[config.mk]
export PLATFORM = ihp-sg13g2
export DESIGN_NAME = _piso_tx
export DESIGN_NICKNAME = d
export VERILOG_FILES = /design/src/rtl/_piso_tx_pkg.sv /design/src/rtl/_cnt_dn.sv /design/src/rtl/_piso_tx.sv
export SDC_FILE = /design/constraint.sdc
export NUM_CORES = 1
export LEC_CHECK = 0
export ABC_AREA = 1
export BUFFER_PORTS_ARGS = -buffer_cell sg13g2_buf_2
export CORE_AREA = 35 35 98 101
export CTS_CLUSTER_SIZE = 4
export DETAILED_ROUTE_END_ITERATION = 10
export DIE_AREA = 0 0 133 136
export GPL_ROUTABILITY_DRIVEN = 0
export PLACE_DENSITY = 0.73
export SYNTH_ARGS = -nofsm -noshare
export SYNTH_HDL_FRONTEND = slang
export SYNTH_HIERARCHICAL = 1
export SYNTH_SLANG_ARGS = --single-unit
[constraint.sdc]
create_clock -name clk -period 4 [get_ports clk]
set_clock_uncertainty 0.2 [all_clocks]
set_input_delay 0.8 -clock clk [delete_from_list [all_inputs] [get_ports clk]]
set_output_delay 0.8 -clock clk [all_outputs]
set_load 0.03 [all_outputs]
[src/rtl/_piso_tx_pkg.sv]
// Shared constants for the _piso_tx serial transmitter slice: state
// encodings and default word/counter widths.
package _piso_tx_pkg;

  localparam logic ST_IDLE  = 1'b0;
  localparam logic ST_SHIFT = 1'b1;

  localparam int unsigned DEF_WIDTH = 8;
  localparam int unsigned DEF_CNT_W = 5;

endpackage : _piso_tx_pkg

[src/rtl/_cnt_dn.sv]
// Down-counter with synchronous load, count enable and zero flag.
// Counting stops at zero; a load always takes priority over the enable.
module _cnt_dn #(
  parameter int unsigned W = 5
) (
  input  logic         clk,
  input  logic         rst,
  input  logic         i_load,
  input  logic [W-1:0] i_load_val,
  input  logic         i_en,
  output logic         o_zero
);

  logic [W-1:0] r_cnt;

  // Load, decrement toward zero, or hold.
  always_ff @(posedge clk) begin
    if (rst) begin
      r_cnt <= '0;
    end else if (i_load) begin
      r_cnt <= i_load_val;
    end else if (i_en && (r_cnt != '0)) begin
      r_cnt <= r_cnt - 1'b1;
    end
  end

  assign o_zero = (r_cnt == '0);

endmodule : _cnt_dn

[src/rtl/_piso_tx.sv]
// Parallel-in serial-out transmitter. Takes one WIDTH-bit word over a
// valid/ready handshake and plays it out MSB-first, one bit per shift_en
// strobe, then pulses done for one cycle.
// Optional feature: define PISO_TX_PARITY_EN to append an even-parity bit
// (^d) after the data bits, making a frame WIDTH+1 strobes long.
module _piso_tx
  import _piso_tx_pkg::*;
#(
  parameter int unsigned WIDTH = DEF_WIDTH,
  parameter int unsigned CNT_W = DEF_CNT_W
) (
  input  logic             clk,
  input  logic             rst,
  input  logic             in_valid,
  input  logic [WIDTH-1:0] d,
  output logic             in_ready,
  input  logic             shift_en,
  output logic             sout,
  output logic             sout_valid,
  output logic             done
);

`ifdef PISO_TX_PARITY_EN
  // Counter runs one step longer; cnt==0 selects the parity bit.
  localparam logic [CNT_W-1:0] LOAD_CNT = CNT_W'(WIDTH);
`else
  localparam logic [CNT_W-1:0] LOAD_CNT = CNT_W'(WIDTH - 1);
`endif

  logic             r_state;
  logic [WIDTH-1:0] r_shreg;
  logic             r_done;
  logic             w_load;
  logic             w_step;
  logic             w_zero;
  logic             w_bit;

  assign w_load = (r_state == ST_IDLE) && in_valid && !rst;
  assign w_step = (r_state == ST_SHIFT) && shift_en;

  _cnt_dn #(
    .W (CNT_W)
  ) u_bit_cnt (
    .clk        (clk),
    .rst        (rst),
    .i_load     (w_load),
    .i_load_val (LOAD_CNT),
    .i_en       (w_step),
    .o_zero     (w_zero)
  );

  // State, shift register and done pulse.
  always_ff @(posedge clk) begin
    if (rst) begin
      r_state <= ST_IDLE;
      r_shreg <= '0;
      r_done  <= 1'b0;
    end else begin
      r_done <= 1'b0;
      case (r_state)
        ST_IDLE: begin
          if (w_load) begin
            r_state <= ST_SHIFT;
            r_shreg <= d;
          end
        end
        default: begin
          if (w_step) begin
            if (w_zero) begin
              r_state <= ST_IDLE;
              r_done  <= 1'b1;
            end else begin
              r_shreg <= {r_shreg[WIDTH-2:0], 1'b0};
            end
          end
        end
      endcase
    end
  end

`ifdef PISO_TX_PARITY_EN
  logic r_par;

  // Even parity of the accepted word, captured at load.
  always_ff @(posedge clk) begin
    if (rst) begin
      r_par <= 1'b0;
    end else if (w_load) begin
      r_par <= ^d;
    end
  end

  assign w_bit = w_zero ? r_par : r_shreg[WIDTH-1];
`else
  assign w_bit = r_shreg[WIDTH-1];
`endif

  assign in_ready   = (r_state == ST_IDLE) && !rst;
  assign sout_valid = (r_state == ST_SHIFT);
  assign sout       = sout_valid & w_bit;
  assign done       = r_done;

endmodule : _piso_tx

* After elaboration in Yosys (flattened, before gate mapping) *
Index checks and enable logic that the tools add are counted.
W data, S select, Z words.

storage, ports and cells
  word-level logic and storage cells = 35
  latch bits = 0
  memories = 0
  register bits = 15
  input port bits = 12
  memory bits (read-only) = 0
  RAM bits = 0

operators by class
  mux-type cells = 11
  multiply operators = 0
  reductions and logical operators = 13
  bitwise logic cells = 3
  shifts and indexed selects = 0
  div/mod/pow operators = 0
  magnitude comparators = 0
  $add $sub $neg = 1
  eq/ne operators = 2

operator list
  cell                   number
  $mux W8                4
  $mux W3                2
  $logic_and A1 B1 Y1    5
  $logic_not A5 Y1       1
  $mux W1                5
  $reduce_bool A5 Y1     1
  $sub A5 B1 Y5 const B  1
  $reduce_bool A2 Y1     2
  $reduce_and A3 Y1      1
  $reduce_or A3 Y1       1
  $ne A2 B1 Y1 const B   1
  $ne A2 B2 Y1 const B   1
  $not A1 Y1             2
  $reduce_or A2 Y1       1
  $and A1 B1 Y1          1
  $logic_not A1 Y1       1

* Logic depth before layout (Yosys ltp) *
Gate-level depths: netlist (run 1).

  depth in word-level cells = 5
  gate-level depth with buffers = 10
  depth with buffers taken out = 9

* Cells and area by module *
The synthesis (run 1) kept the hierarchy.

modules (own cells, without submodules)
  module    sequential area each (um2)  cells an instance  instances  area each (um2)
  _piso_tx  489.9                       93                 1          1152.1
  _cnt_dn   244.9                       51                 1          633.2

* Least setup slack after synthesis (run 1) *
OpenSTA, ideal clock, no wires.

  path kind = input-to-output
  from = input port rst
  to = output port in_ready
  data arrival time = 1.014 ns
  cell stages on the path = 1
  slack = 1.986 ns
  required time = 3.000 ns
  cell sequence = nor2_1

between the ends
  word-level cells in the longest chain between the ends = 2

RTL lines
  element              line            text
  from (decl)          _piso_tx.sv:13  input logic rst,
  $logic_not A1 Y1     _piso_tx.sv:98  assign in_ready = (r_state == ST_IDLE) && !rst;
  $logic_and A1 B1 Y1  _piso_tx.sv:98
  to (decl)            _piso_tx.sv:16  output logic in_ready,

No other way between the ends.

* Final worst setup path (run 1) *
Same ends and word-level chain as after synthesis.

==> impl_metrics.env, run 1 <==
export IMPL_grt_pass1_vias=885
export IMPL_cts_setup_buffers=0
export IMPL_syn_inst=144
export IMPL_dr_wl_metal4_um=164
export IMPL_cp_slowest_stage_delay_ns=0.14
export IMPL_cts_tree="built"
export IMPL_rows=16
export IMPL_clockRootBuffer="buf_2"
export IMPL_critPathBufInv=2
export IMPL_syn_area_per_cell_sq_um=12.4
export IMPL_cts_buffers=5
export IMPL_grt_max_degree=9
export IMPL_ys_ff_latch=15
export IMPL_path_common_cell="buf_2"
export IMPL_cts_sinks=15
export IMPL_switching_power_w=0.0000885
export IMPL_setup_slack_ns=1.89
export IMPL_nets=197
export IMPL_cp_end_kind="output pin"
export IMPL_reg2reg_depth=9
export IMPL_seq_power_share_pct=62.8
export IMPL_power_density_nw_per_um2=179
export IMPL_drv_fanout=0
export IMPL_hold_buffers=0
export IMPL_slew_viol_final=0
export IMPL_clk_path_buf_depth=2
export IMPL_cts_resized=0
export IMPL_yosys_warnings=4
export IMPL_min_period_over_period_pct=52.6
export IMPL_drv_cap=0
export IMPL_routed_wl_um=3360
export IMPL_pre_cts_ws_ns=1.89
export IMPL_hp_start="u_bit_cnt/r_cnt[4]"
export IMPL_htreeDepth=2
export IMPL_hpwl_um=2700
export IMPL_dr_wl_metal3_um=1200
export IMPL_fp_dieArea_sq_um=18100
export IMPL_ant_nets=0
export IMPL_holdWs_ns=0.113
export IMPL_hold_viol=0
export IMPL_critPathKind="input port to output pin"
export IMPL_num_vias=905
export IMPL_cp_max_fo=4
export IMPL_fmax_mhz=475
export IMPL_cp_arrival_ns=1.11
export IMPL_setup_tns_ns=0
export IMPL_cp_slowest_cell="buf_2"
export IMPL_seq_area_frac_synth_pct=41.2
export IMPL_grt_overflow_total=0
export IMPL_path_cells="buf_2, nor2_1, buf_2"
export IMPL_die_width_um=133
export IMPL_avgRoutedWirePerCell_um=18.3
export IMPL_final_common_cell="nand2_1"
export IMPL_required_ns=3.00
export IMPL_synthDistinctLibCells=22
export IMPL_rrSetupSlack_ns=2.34
export IMPL_area_delta_synth_final_pct=16.0
export IMPL_clk_latency_ns=0.19
export IMPL_grt_pass1_wl_um=5460
export IMPL_die_h_um=136
export IMPL_status="finished, final reports clean"
export IMPL_r2r_end="r_shreg[1]"
export IMPL_cp_start_kind="input port"
export IMPL_slew_headroom_pct=88.7
export IMPL_drc=0
export IMPL_setup_viol=0
export IMPL_internal_power_w=0.000281
export IMPL_layout_common_cells="nand2_1, inv_1, buf_2"
export IMPL_antenna_found_initial=0
export IMPL_taps=0
export IMPL_r2r_start="u_bit_cnt/r_cnt[0]"
export IMPL_irDropWorstVdd_uv=1870
export IMPL_drive_above_1_share_pct=15.8
export IMPL_clk_pin_slew_worst_paths_ns=0.05
export IMPL_coreArea_sq_um=3800
export IMPL_crit_family="buffers and inverters"
export IMPL_fillCellCount=237
export IMPL_io_buffers=15
export IMPL_start_util_pct=46.9
export IMPL_switching_share_pct=23.9
export IMPL_holdPathEnd="u_bit_cnt/r_cnt[4]"
export IMPL_rsz0062_at_grt="no"
export IMPL_drt_metal2_wl_um=2000
export IMPL_grt_usage_pct=2.78
export IMPL_firstDrtPassIters=4
export IMPL_viasPerCell=4.92
export IMPL_antenna_cells=0
export IMPL_hold_class="flop to flop"
export IMPL_first_iter_violations=52
export IMPL_leakage_nw=113
export IMPL_whs_path_depth=2
export IMPL_p_comb_share_pct=21.0
export IMPL_clkPwrFrac_pct=16.1
export IMPL_synth_cell_area_sq_um=1790
export IMPL_io_pins=16
export IMPL_final_min_clock_period_ns=2.11
export IMPL_worst_pin_slew_ns=0.282
-- worst max path at each step --
stage,startpoint,endpoint,slack (ns),cells past startpoint
3_5_place_dp,rst,in_ready,1.89,3
2_1_floorplan,rst,in_ready,1.99,1
5_1_grt,rst,in_ready,1.88,3
4_1_cts,rst,in_ready,1.89,3
6_report,rst,in_ready,1.89,3
3_3_place_gp,rst,in_ready,1.90,3
-- registers in the layout (all words and copies together), names as in the netlist --
signal	flops
done	1
u_bit_cnt/r_cnt	5
r_shreg	8
sout_valid	1
-- worst min-delay path, stage by stage, from the launching register on --
cell and delay [ns]:
dfrbpq_1 0.19, o21ai_1 0.04, a21oi_1 0.05
-- stage by stage --
step	utilization (%)	total power, W	cells	cell area, sq um
6_report	54.4	0.000370	184	2070
5_1_grt	54.4	0.000390	184	2070
4_1_cts	54.4	0.000372	184	2070
3_5_place_dp	53.1	0.000312	178	2020
3_3_place_gp	53.1	0.000309	178	2020
2_1_floorplan	-	0.000295	161	1910
-- per-layer routing --
layer	share of wire (%)	track usage, %
Metal4	4.9	0.380
Metal5	0	0
Metal3	36	3.83
Metal2	59	7.38
-- cells by family (layout without fill, tap and decap cells) --
| kind of cell | Yosys count | in the layout | synth area share (%) |
|---|---|---|---|
| other | 3 | 20 | 1.22 |
| buffers and inverters | 32 | 55 | 12.9 |
| XOR/XNOR | 1 | 1 | 0.813 |
| AND/OR/NAND/NOR | 78 | 78 | 36.3 |
| flip-flops | 15 | 15 | 41.2 |
| AO/OA/AOI/OAI | 15 | 15 | 7.62 |
-- cells in the mapped netlist --
cell type,instances,area [sq um]
buf_4,1,14.5
nand2b_1,3,27.2
inv_4,1,10.9
buf_8,2,47.2
buf_1,1,7.26
xnor2_1,1,14.5
nor2b_1,9,81.6
inv_1,25,136
o21ai_1,4,36.3
nand3_1,11,99.8
nand2_2,5,54.4
dfrbpq_1,15,735
nand4_1,3,32.7
tiehi,2,14.5
nor2_1,14,102
nand3b_1,1,12.7
a21oi_1,11,99.8
tielo,1,7.26
inv_2,2,14.5
nand2_1,30,218
nor2_2,1,10.9
nor3_1,1,9.07
-- power groups by stage --
| stage | Sequential, W | Combinational (W) | Clock, W |
|---|---|---|---|
| 6_report | 0.000232 | 0.0000778 | 0.0000597 |
| 5_1_grt | 0.000233 | 0.0000887 | 0.0000678 |
| 4_1_cts | 0.000232 | 0.0000781 | 0.0000618 |
| 3_5_place_dp | 0.000235 | 0.0000773 | 0 |
| 3_3_place_gp | 0.000234 | 0.0000742 | 0 |
| 2_1_floorplan | 0.000234 | 0.0000618 | 0 |
-- layout make-up --
cell class	instances	area (sq um)	share of cell area (%)
Clock inverter	1	5.44	0.263
Inverter	28	161	7.80
Timing Repair Buffer	21	180	8.68
Tie cell	20	145	7.01
Clock buffer	5	45.4	2.19
Sequential cell	15	735	35.5
Multi-Input combinational cell	94	798	38.6
No activity file was read; power rests on OpenSTA's default activity.
==> run 2: changes to the inputs <==
PLACE_DENSITY = 0.75   (was 0.73)
clock period = 1.9 ns   (was 4 ns; I/O delays follow)
==> run 2 against run 1 <==
  * Non-clock buffer count unchanged
  * Largest cell class unchanged
  * Cell area stayed put
  * Flip-flop and latch count is the same
  * Sequential share of layout area did not move
  * Global-route usage fell by 0.16 points
  * Clock-buffer cell count is the same
  * Final cell count stayed put
==> impl_metrics.env, run 2 (synthesis gave the netlist of run 1 again) <==
export IMPL_drv_cap=0
export IMPL_routed_wl_um=3240
export IMPL_grt_usage_pct=2.62
export IMPL_rsz0062_at_grt="no"
export IMPL_cts_setup_buffers=0
export IMPL_slew_viol_final=0
export IMPL_area_delta_synth_final_pct=16.0
export IMPL_grt_max_degree=9
export IMPL_avgRoutedWirePerCell_um=17.6
export IMPL_top_regs="r_shreg x8, u_bit_cnt/r_cnt x5"
export IMPL_htreeDepth=2
export IMPL_drive_above_1_share_pct=15.8
export IMPL_final_min_clock_period_ns=1.57
export IMPL_cts_resized=0
export IMPL_grt_pass1_vias=906
export IMPL_hold_class="flop to flop"
export IMPL_path_cells="nor2_2, nand4_1, inv_1, inv_1, nand3_1, nand2_2, nand2_1, nor2b_1"
export IMPL_critPathBufInv=2
export IMPL_viasPerCell=4.96
export IMPL_hpwl_um=2670
export IMPL_final_seq_area_sq_um=735
export IMPL_cts_tree="built"
export IMPL_dr_wl_metal4_um=65
export IMPL_grt_pass1_wl_um=5270
export IMPL_taps=0
export IMPL_grt_overflow_total=0
export IMPL_cp_slowest_stage_delay_ns=0.31
export IMPL_clockRootBuffer="buf_2"
export IMPL_worst_pin_slew_ns=0.327
export IMPL_largest_register_ffs=8
export IMPL_die_width_um=133
export IMPL_cp_arrival_ns=1.43
export IMPL_drc=0
export IMPL_rows=16
export IMPL_nets=197
export IMPL_io_buffers=15
export IMPL_cts_buffers=5
export IMPL_cp_start_kind="flop"
export IMPL_power_density_nw_per_um2=376
export IMPL_place_area_sq_um=2020
export IMPL_min_period_over_period_pct=82.7
export IMPL_layout_common_cells="nand2_1, inv_1, buf_2"
export IMPL_slew_headroom_pct=86.9
export IMPL_setup_viol=0
export IMPL_irDropWorstVdd_uv=2520
export IMPL_crit_family="simple AND/OR/NAND/NOR gates"
export IMPL_top_register="r_shreg"
export IMPL_antenna_cells=0
export IMPL_pre_cts_ws_ns=0.310
export IMPL_coreArea_sq_um=3800
export IMPL_drv_fanout=0
export IMPL_num_vias=912
export IMPL_ant_nets=0
export IMPL_die_h_um=136
export IMPL_fp_dieArea_sq_um=18100
export IMPL_cts_sinks=15
export IMPL_fillCellCount=233
export IMPL_hold_viol=0
export IMPL_drt_metal2_wl_um=1790
export IMPL_design_area_sq_um=2070
export IMPL_start_util_pct=46.9
export IMPL_leakage_nw=114
export IMPL_first_iter_violations=32
export IMPL_fmax_mhz=636
export IMPL_multiInputGateArea_sq_um=798
export IMPL_cp_slowest_cell="nand4_1"
export IMPL_clk_latency_ns=0.18
export IMPL_critPathKind="flop to flop"
export IMPL_routed_top_layer="Metal4"
export IMPL_path_common_cell="inv_1"
export IMPL_firstDrtPassIters=4
export IMPL_required_ns=1.76
export IMPL_status="finished, final reports clean"
export IMPL_cp_max_fo=8
export IMPL_setup_slack_ns=0.328
export IMPL_antenna_found_initial=0
export IMPL_clk_path_buf_depth=2
export IMPL_clk_pin_slew_worst_paths_ns=0.06
export IMPL_final_common_cell="nand2_1"
export IMPL_cp_end_kind="flop"
export IMPL_hold_buffers=0
export IMPL_setup_tns_ns=0
export IMPL_dr_wl_metal3_um=1390
export IMPL_io_pins=16
run 2: tightest hold or removal path, delay by kind of cell (launching register included):
kind | cells | cell delay (ns)
flip-flops | 1 | 0.19
AO/OA/AOI/OAI | 2 | 0.09
run 2: path summary, 6_finish.rpt:
check / start / to / slack (ns) / depth (start not counted)
setup / recovery: u_bit_cnt/r_cnt[0] / r_shreg[3] / 0.33 / 8
hold / removal: u_bit_cnt/r_cnt[4] / u_bit_cnt/r_cnt[4] / 0.11 / 2
setup reg to reg: u_bit_cnt/r_cnt[0] / r_shreg[3] / 0.33 / 8
hold reg to reg: u_bit_cnt/r_cnt[4] / u_bit_cnt/r_cnt[4] / 0.11 / 2
run 2: report_power, final:
group          internal (W)  total [W]  switching, W
combinational     0.0000657   0.000164     0.0000984
clock             0.0000536   0.000126     0.0000726
sequential         0.000472   0.000488     0.0000160
total              0.000592   0.000779      0.000187
run 2: metrics by stage:
| stage | util (%) | instances | total power, W | hold WS, ns |
|---|---|---|---|---|
| 3_5_place_dp | 53.1 | 178 | 0.000658 | 0.0972 |
| 3_3_place_gp | 53.1 | 178 | 0.000652 | 0.0917 |
| 5_1_grt | 54.4 | 184 | 0.000820 | 0.125 |
| 6_report | 54.4 | 184 | 0.000779 | 0.110 |
| 2_1_floorplan | - | 161 | 0.000622 | 0.0753 |
| 4_1_cts | 54.4 | 184 | 0.000783 | 0.113 |
run 2: layout make-up:
cell class,count,share of cell area [%]
multi-input cells,94,38.6
flip-flops and latches,15,35.5
repair buffers,21,8.68
inverters,28,7.80
tie cells,20,7.01
clock buffers,5,2.19
clock inverters,1,0.263
run 2: metal layers:
layer,global-route usage [%],vias up
Metal4,0,0
Metal1,-,506
Metal3,4.18,10
Metal5,0,-
Metal2,6.57,396
==> run 3: changes to the inputs <==
clock period = 1.35 ns   (was 1.9 ns; I/O delays follow)
==> run 3 against run 2 <==
  * Combinational power up 51%
  * Clock power is 39% higher
  * Via count is the same
  * Critical path depth down 4
  * Total power increased by 42%
  * Core utilization rose by 1.5 points
  * First-iteration DRC count is 22% higher
  * Sequential power rose by 41%
  * Register-to-register slack worse by 0.21 ns
  * Routed wire length is 0.12% lower
  * Largest power group unchanged
  * Highest routed layer unchanged
==> impl_metrics.env, run 3 (synthesis gave the netlist of run 1 again) <==
export IMPL_fmax_mhz=810
export IMPL_drive_above_1_share_pct=16.8
export IMPL_start_util_pct=46.9
export IMPL_final_seq_area_sq_um=737
export IMPL_avgRoutedWirePerCell_um=17.0
export IMPL_coreArea_sq_um=3800
export IMPL_hpwl_um=2670
export IMPL_holdWs_ns=0.0611
export IMPL_switching_power_w=0.000263
export IMPL_largest_register_ffs=8
export IMPL_viasPerCell=4.77
export IMPL_hold_class="input port to flop"
export IMPL_io_pins=16
export IMPL_switching_share_pct=23.8
export IMPL_critPathKind="flop to output pin"
export IMPL_fp_dieArea_sq_um=18100
export IMPL_whs_path_depth=2
export IMPL_grt_overflow_total=0
export IMPL_nets=204
export IMPL_setup_slack_ns=0.115
export IMPL_power_density_nw_per_um2=521
export IMPL_clk_path_buf_depth=2
export IMPL_crit_start="sout_valid"
export IMPL_worst_pin_slew_ns=0.159
export IMPL_routed_top_layer="Metal4"
export IMPL_cts_tree="built"
export IMPL_p_comb_share_pct=22.2
export IMPL_final_min_clock_period_ns=1.23
export IMPL_multiInputGateArea_sq_um=802
export IMPL_top_regs="r_shreg x8, u_bit_cnt/r_cnt x5"
export IMPL_power_w=0.00111
export IMPL_status="finished, final reports clean"
export IMPL_cts_buffers=5
export IMPL_layout_common_cells="nand2_1, inv_1, buf_2"
export IMPL_r2r_start="u_bit_cnt/r_cnt[2]"
export IMPL_leakage_nw=111
export IMPL_fillCellCount=230
export IMPL_min_period_over_period_pct=91.5
export IMPL_clockRootBuffer="buf_2"
export IMPL_pre_cts_ws_ns=0.106
export IMPL_htreeDepth=2
export IMPL_reg2reg_depth=9
export IMPL_hold_buffers=0
export IMPL_hold_viol=0
export IMPL_irDropWorstVdd_uv=3950
export IMPL_setup_tns_ns=0
export IMPL_num_vias=912
export IMPL_cp_arrival_ns=0.76
export IMPL_dr_wl_metal3_um=1210
export IMPL_firstDrtPassIters=4
export IMPL_utilization_pct=56.0
export IMPL_grt_usage_pct=2.57
export IMPL_hp_start="rst"
export IMPL_first_iter_violations=39
export IMPL_clkPwrFrac_pct=15.8
export IMPL_required_ns=0.88
export IMPL_slew_headroom_pct=93.6
export IMPL_cp_end_kind="output pin"
export IMPL_die_width_um=133
export IMPL_cts_sinks=15
export IMPL_taps=0
export IMPL_internal_power_w=0.000845
export IMPL_drv_fanout=0
export IMPL_drv_cap=0
export IMPL_slew_viol_final=0
export IMPL_seq_power_share_pct=61.9
export IMPL_grt_max_degree=9
export IMPL_antenna_cells=0
export IMPL_grt_pass1_vias=882
export IMPL_final_common_cell="nand2_1"
export IMPL_antenna_found_initial=0
export IMPL_dr_wl_metal4_um=37
export IMPL_ant_nets=0
export IMPL_drc=0
export IMPL_rows=16
export IMPL_clk_latency_ns=0.18
export IMPL_cp_start_kind="flop"
export IMPL_cp_max_fo=8
export IMPL_grt_pass1_wl_um=5120
export IMPL_drt_metal2_wl_um=1990
export IMPL_io_buffers=15
export IMPL_setup_viol=0
export IMPL_area_delta_synth_final_pct=19.2
export IMPL_die_h_um=136
export IMPL_routed_wl_um=3240
export IMPL_top_register="r_shreg"
export IMPL_clk_pin_slew_worst_paths_ns=0.05
[run 3: per-layer routing]
layer | up-vias | GRT usage, %
Metal5 | - | 0
Metal4 | 0 | 0
Metal3 | 7 | 3.58
Metal2 | 381 | 7.15
Metal1 | 524 | -
[run 3: path summary, 6_finish.rpt]
| kind | endpoint | slack (ns) |
|---|---|---|
| setup / recovery | sout | 0.12 |
| hold / removal | done | 0.06 |
| setup reg to reg | r_shreg[6] | 0.12 |
| hold reg to reg | u_bit_cnt/r_cnt[4] | 0.11 |
[run 3: per-stage QoR]
step | instances | area, sq um
floorplan | 161 | 1910
global placement | 184 | 2070
detailed placement | 184 | 2070
CTS | 190 | 2120
global route | 191 | 2130
finish | 191 | 2130
[run 3: worst max-delay path, stage by stage (launching register included)]
cell	delay, ns
dfrbpq_1	0.23
buf_2	0.15
nand2_1	0.07
inv_1	0.03
buf_2	0.11
[run 3: area by class of cell]
cell class              instances  area share [%]
flip-flops and latches         15            34.6
repair buffers                 28            10.9
clock buffers                   5            2.13
multi-input cells              94            37.7
clock inverters                 1           0.256
inverters                      28            7.59
tie cells                      20            6.82
[run 3: power by group through the flow]
stage / Sequential (W) / Clock (W) / Combinational [W]
floorplan: 0.000693 / 0 / 0.000184
global placement: 0.000693 / 0 / 0.000234
detailed placement: 0.000695 / 0 / 0.000240
CTS: 0.000686 / 0.000187 / 0.000242
global route: 0.000689 / 0.000202 / 0.000278
finish: 0.000687 / 0.000175 / 0.000247
[run 3: repair_timing]
action,4_1_cts,5_1_grt
setup buffers,0,1
gates resized for setup,0,2
endpoints found under the hold margin,0,0
endpoints found under the setup margin,0,4
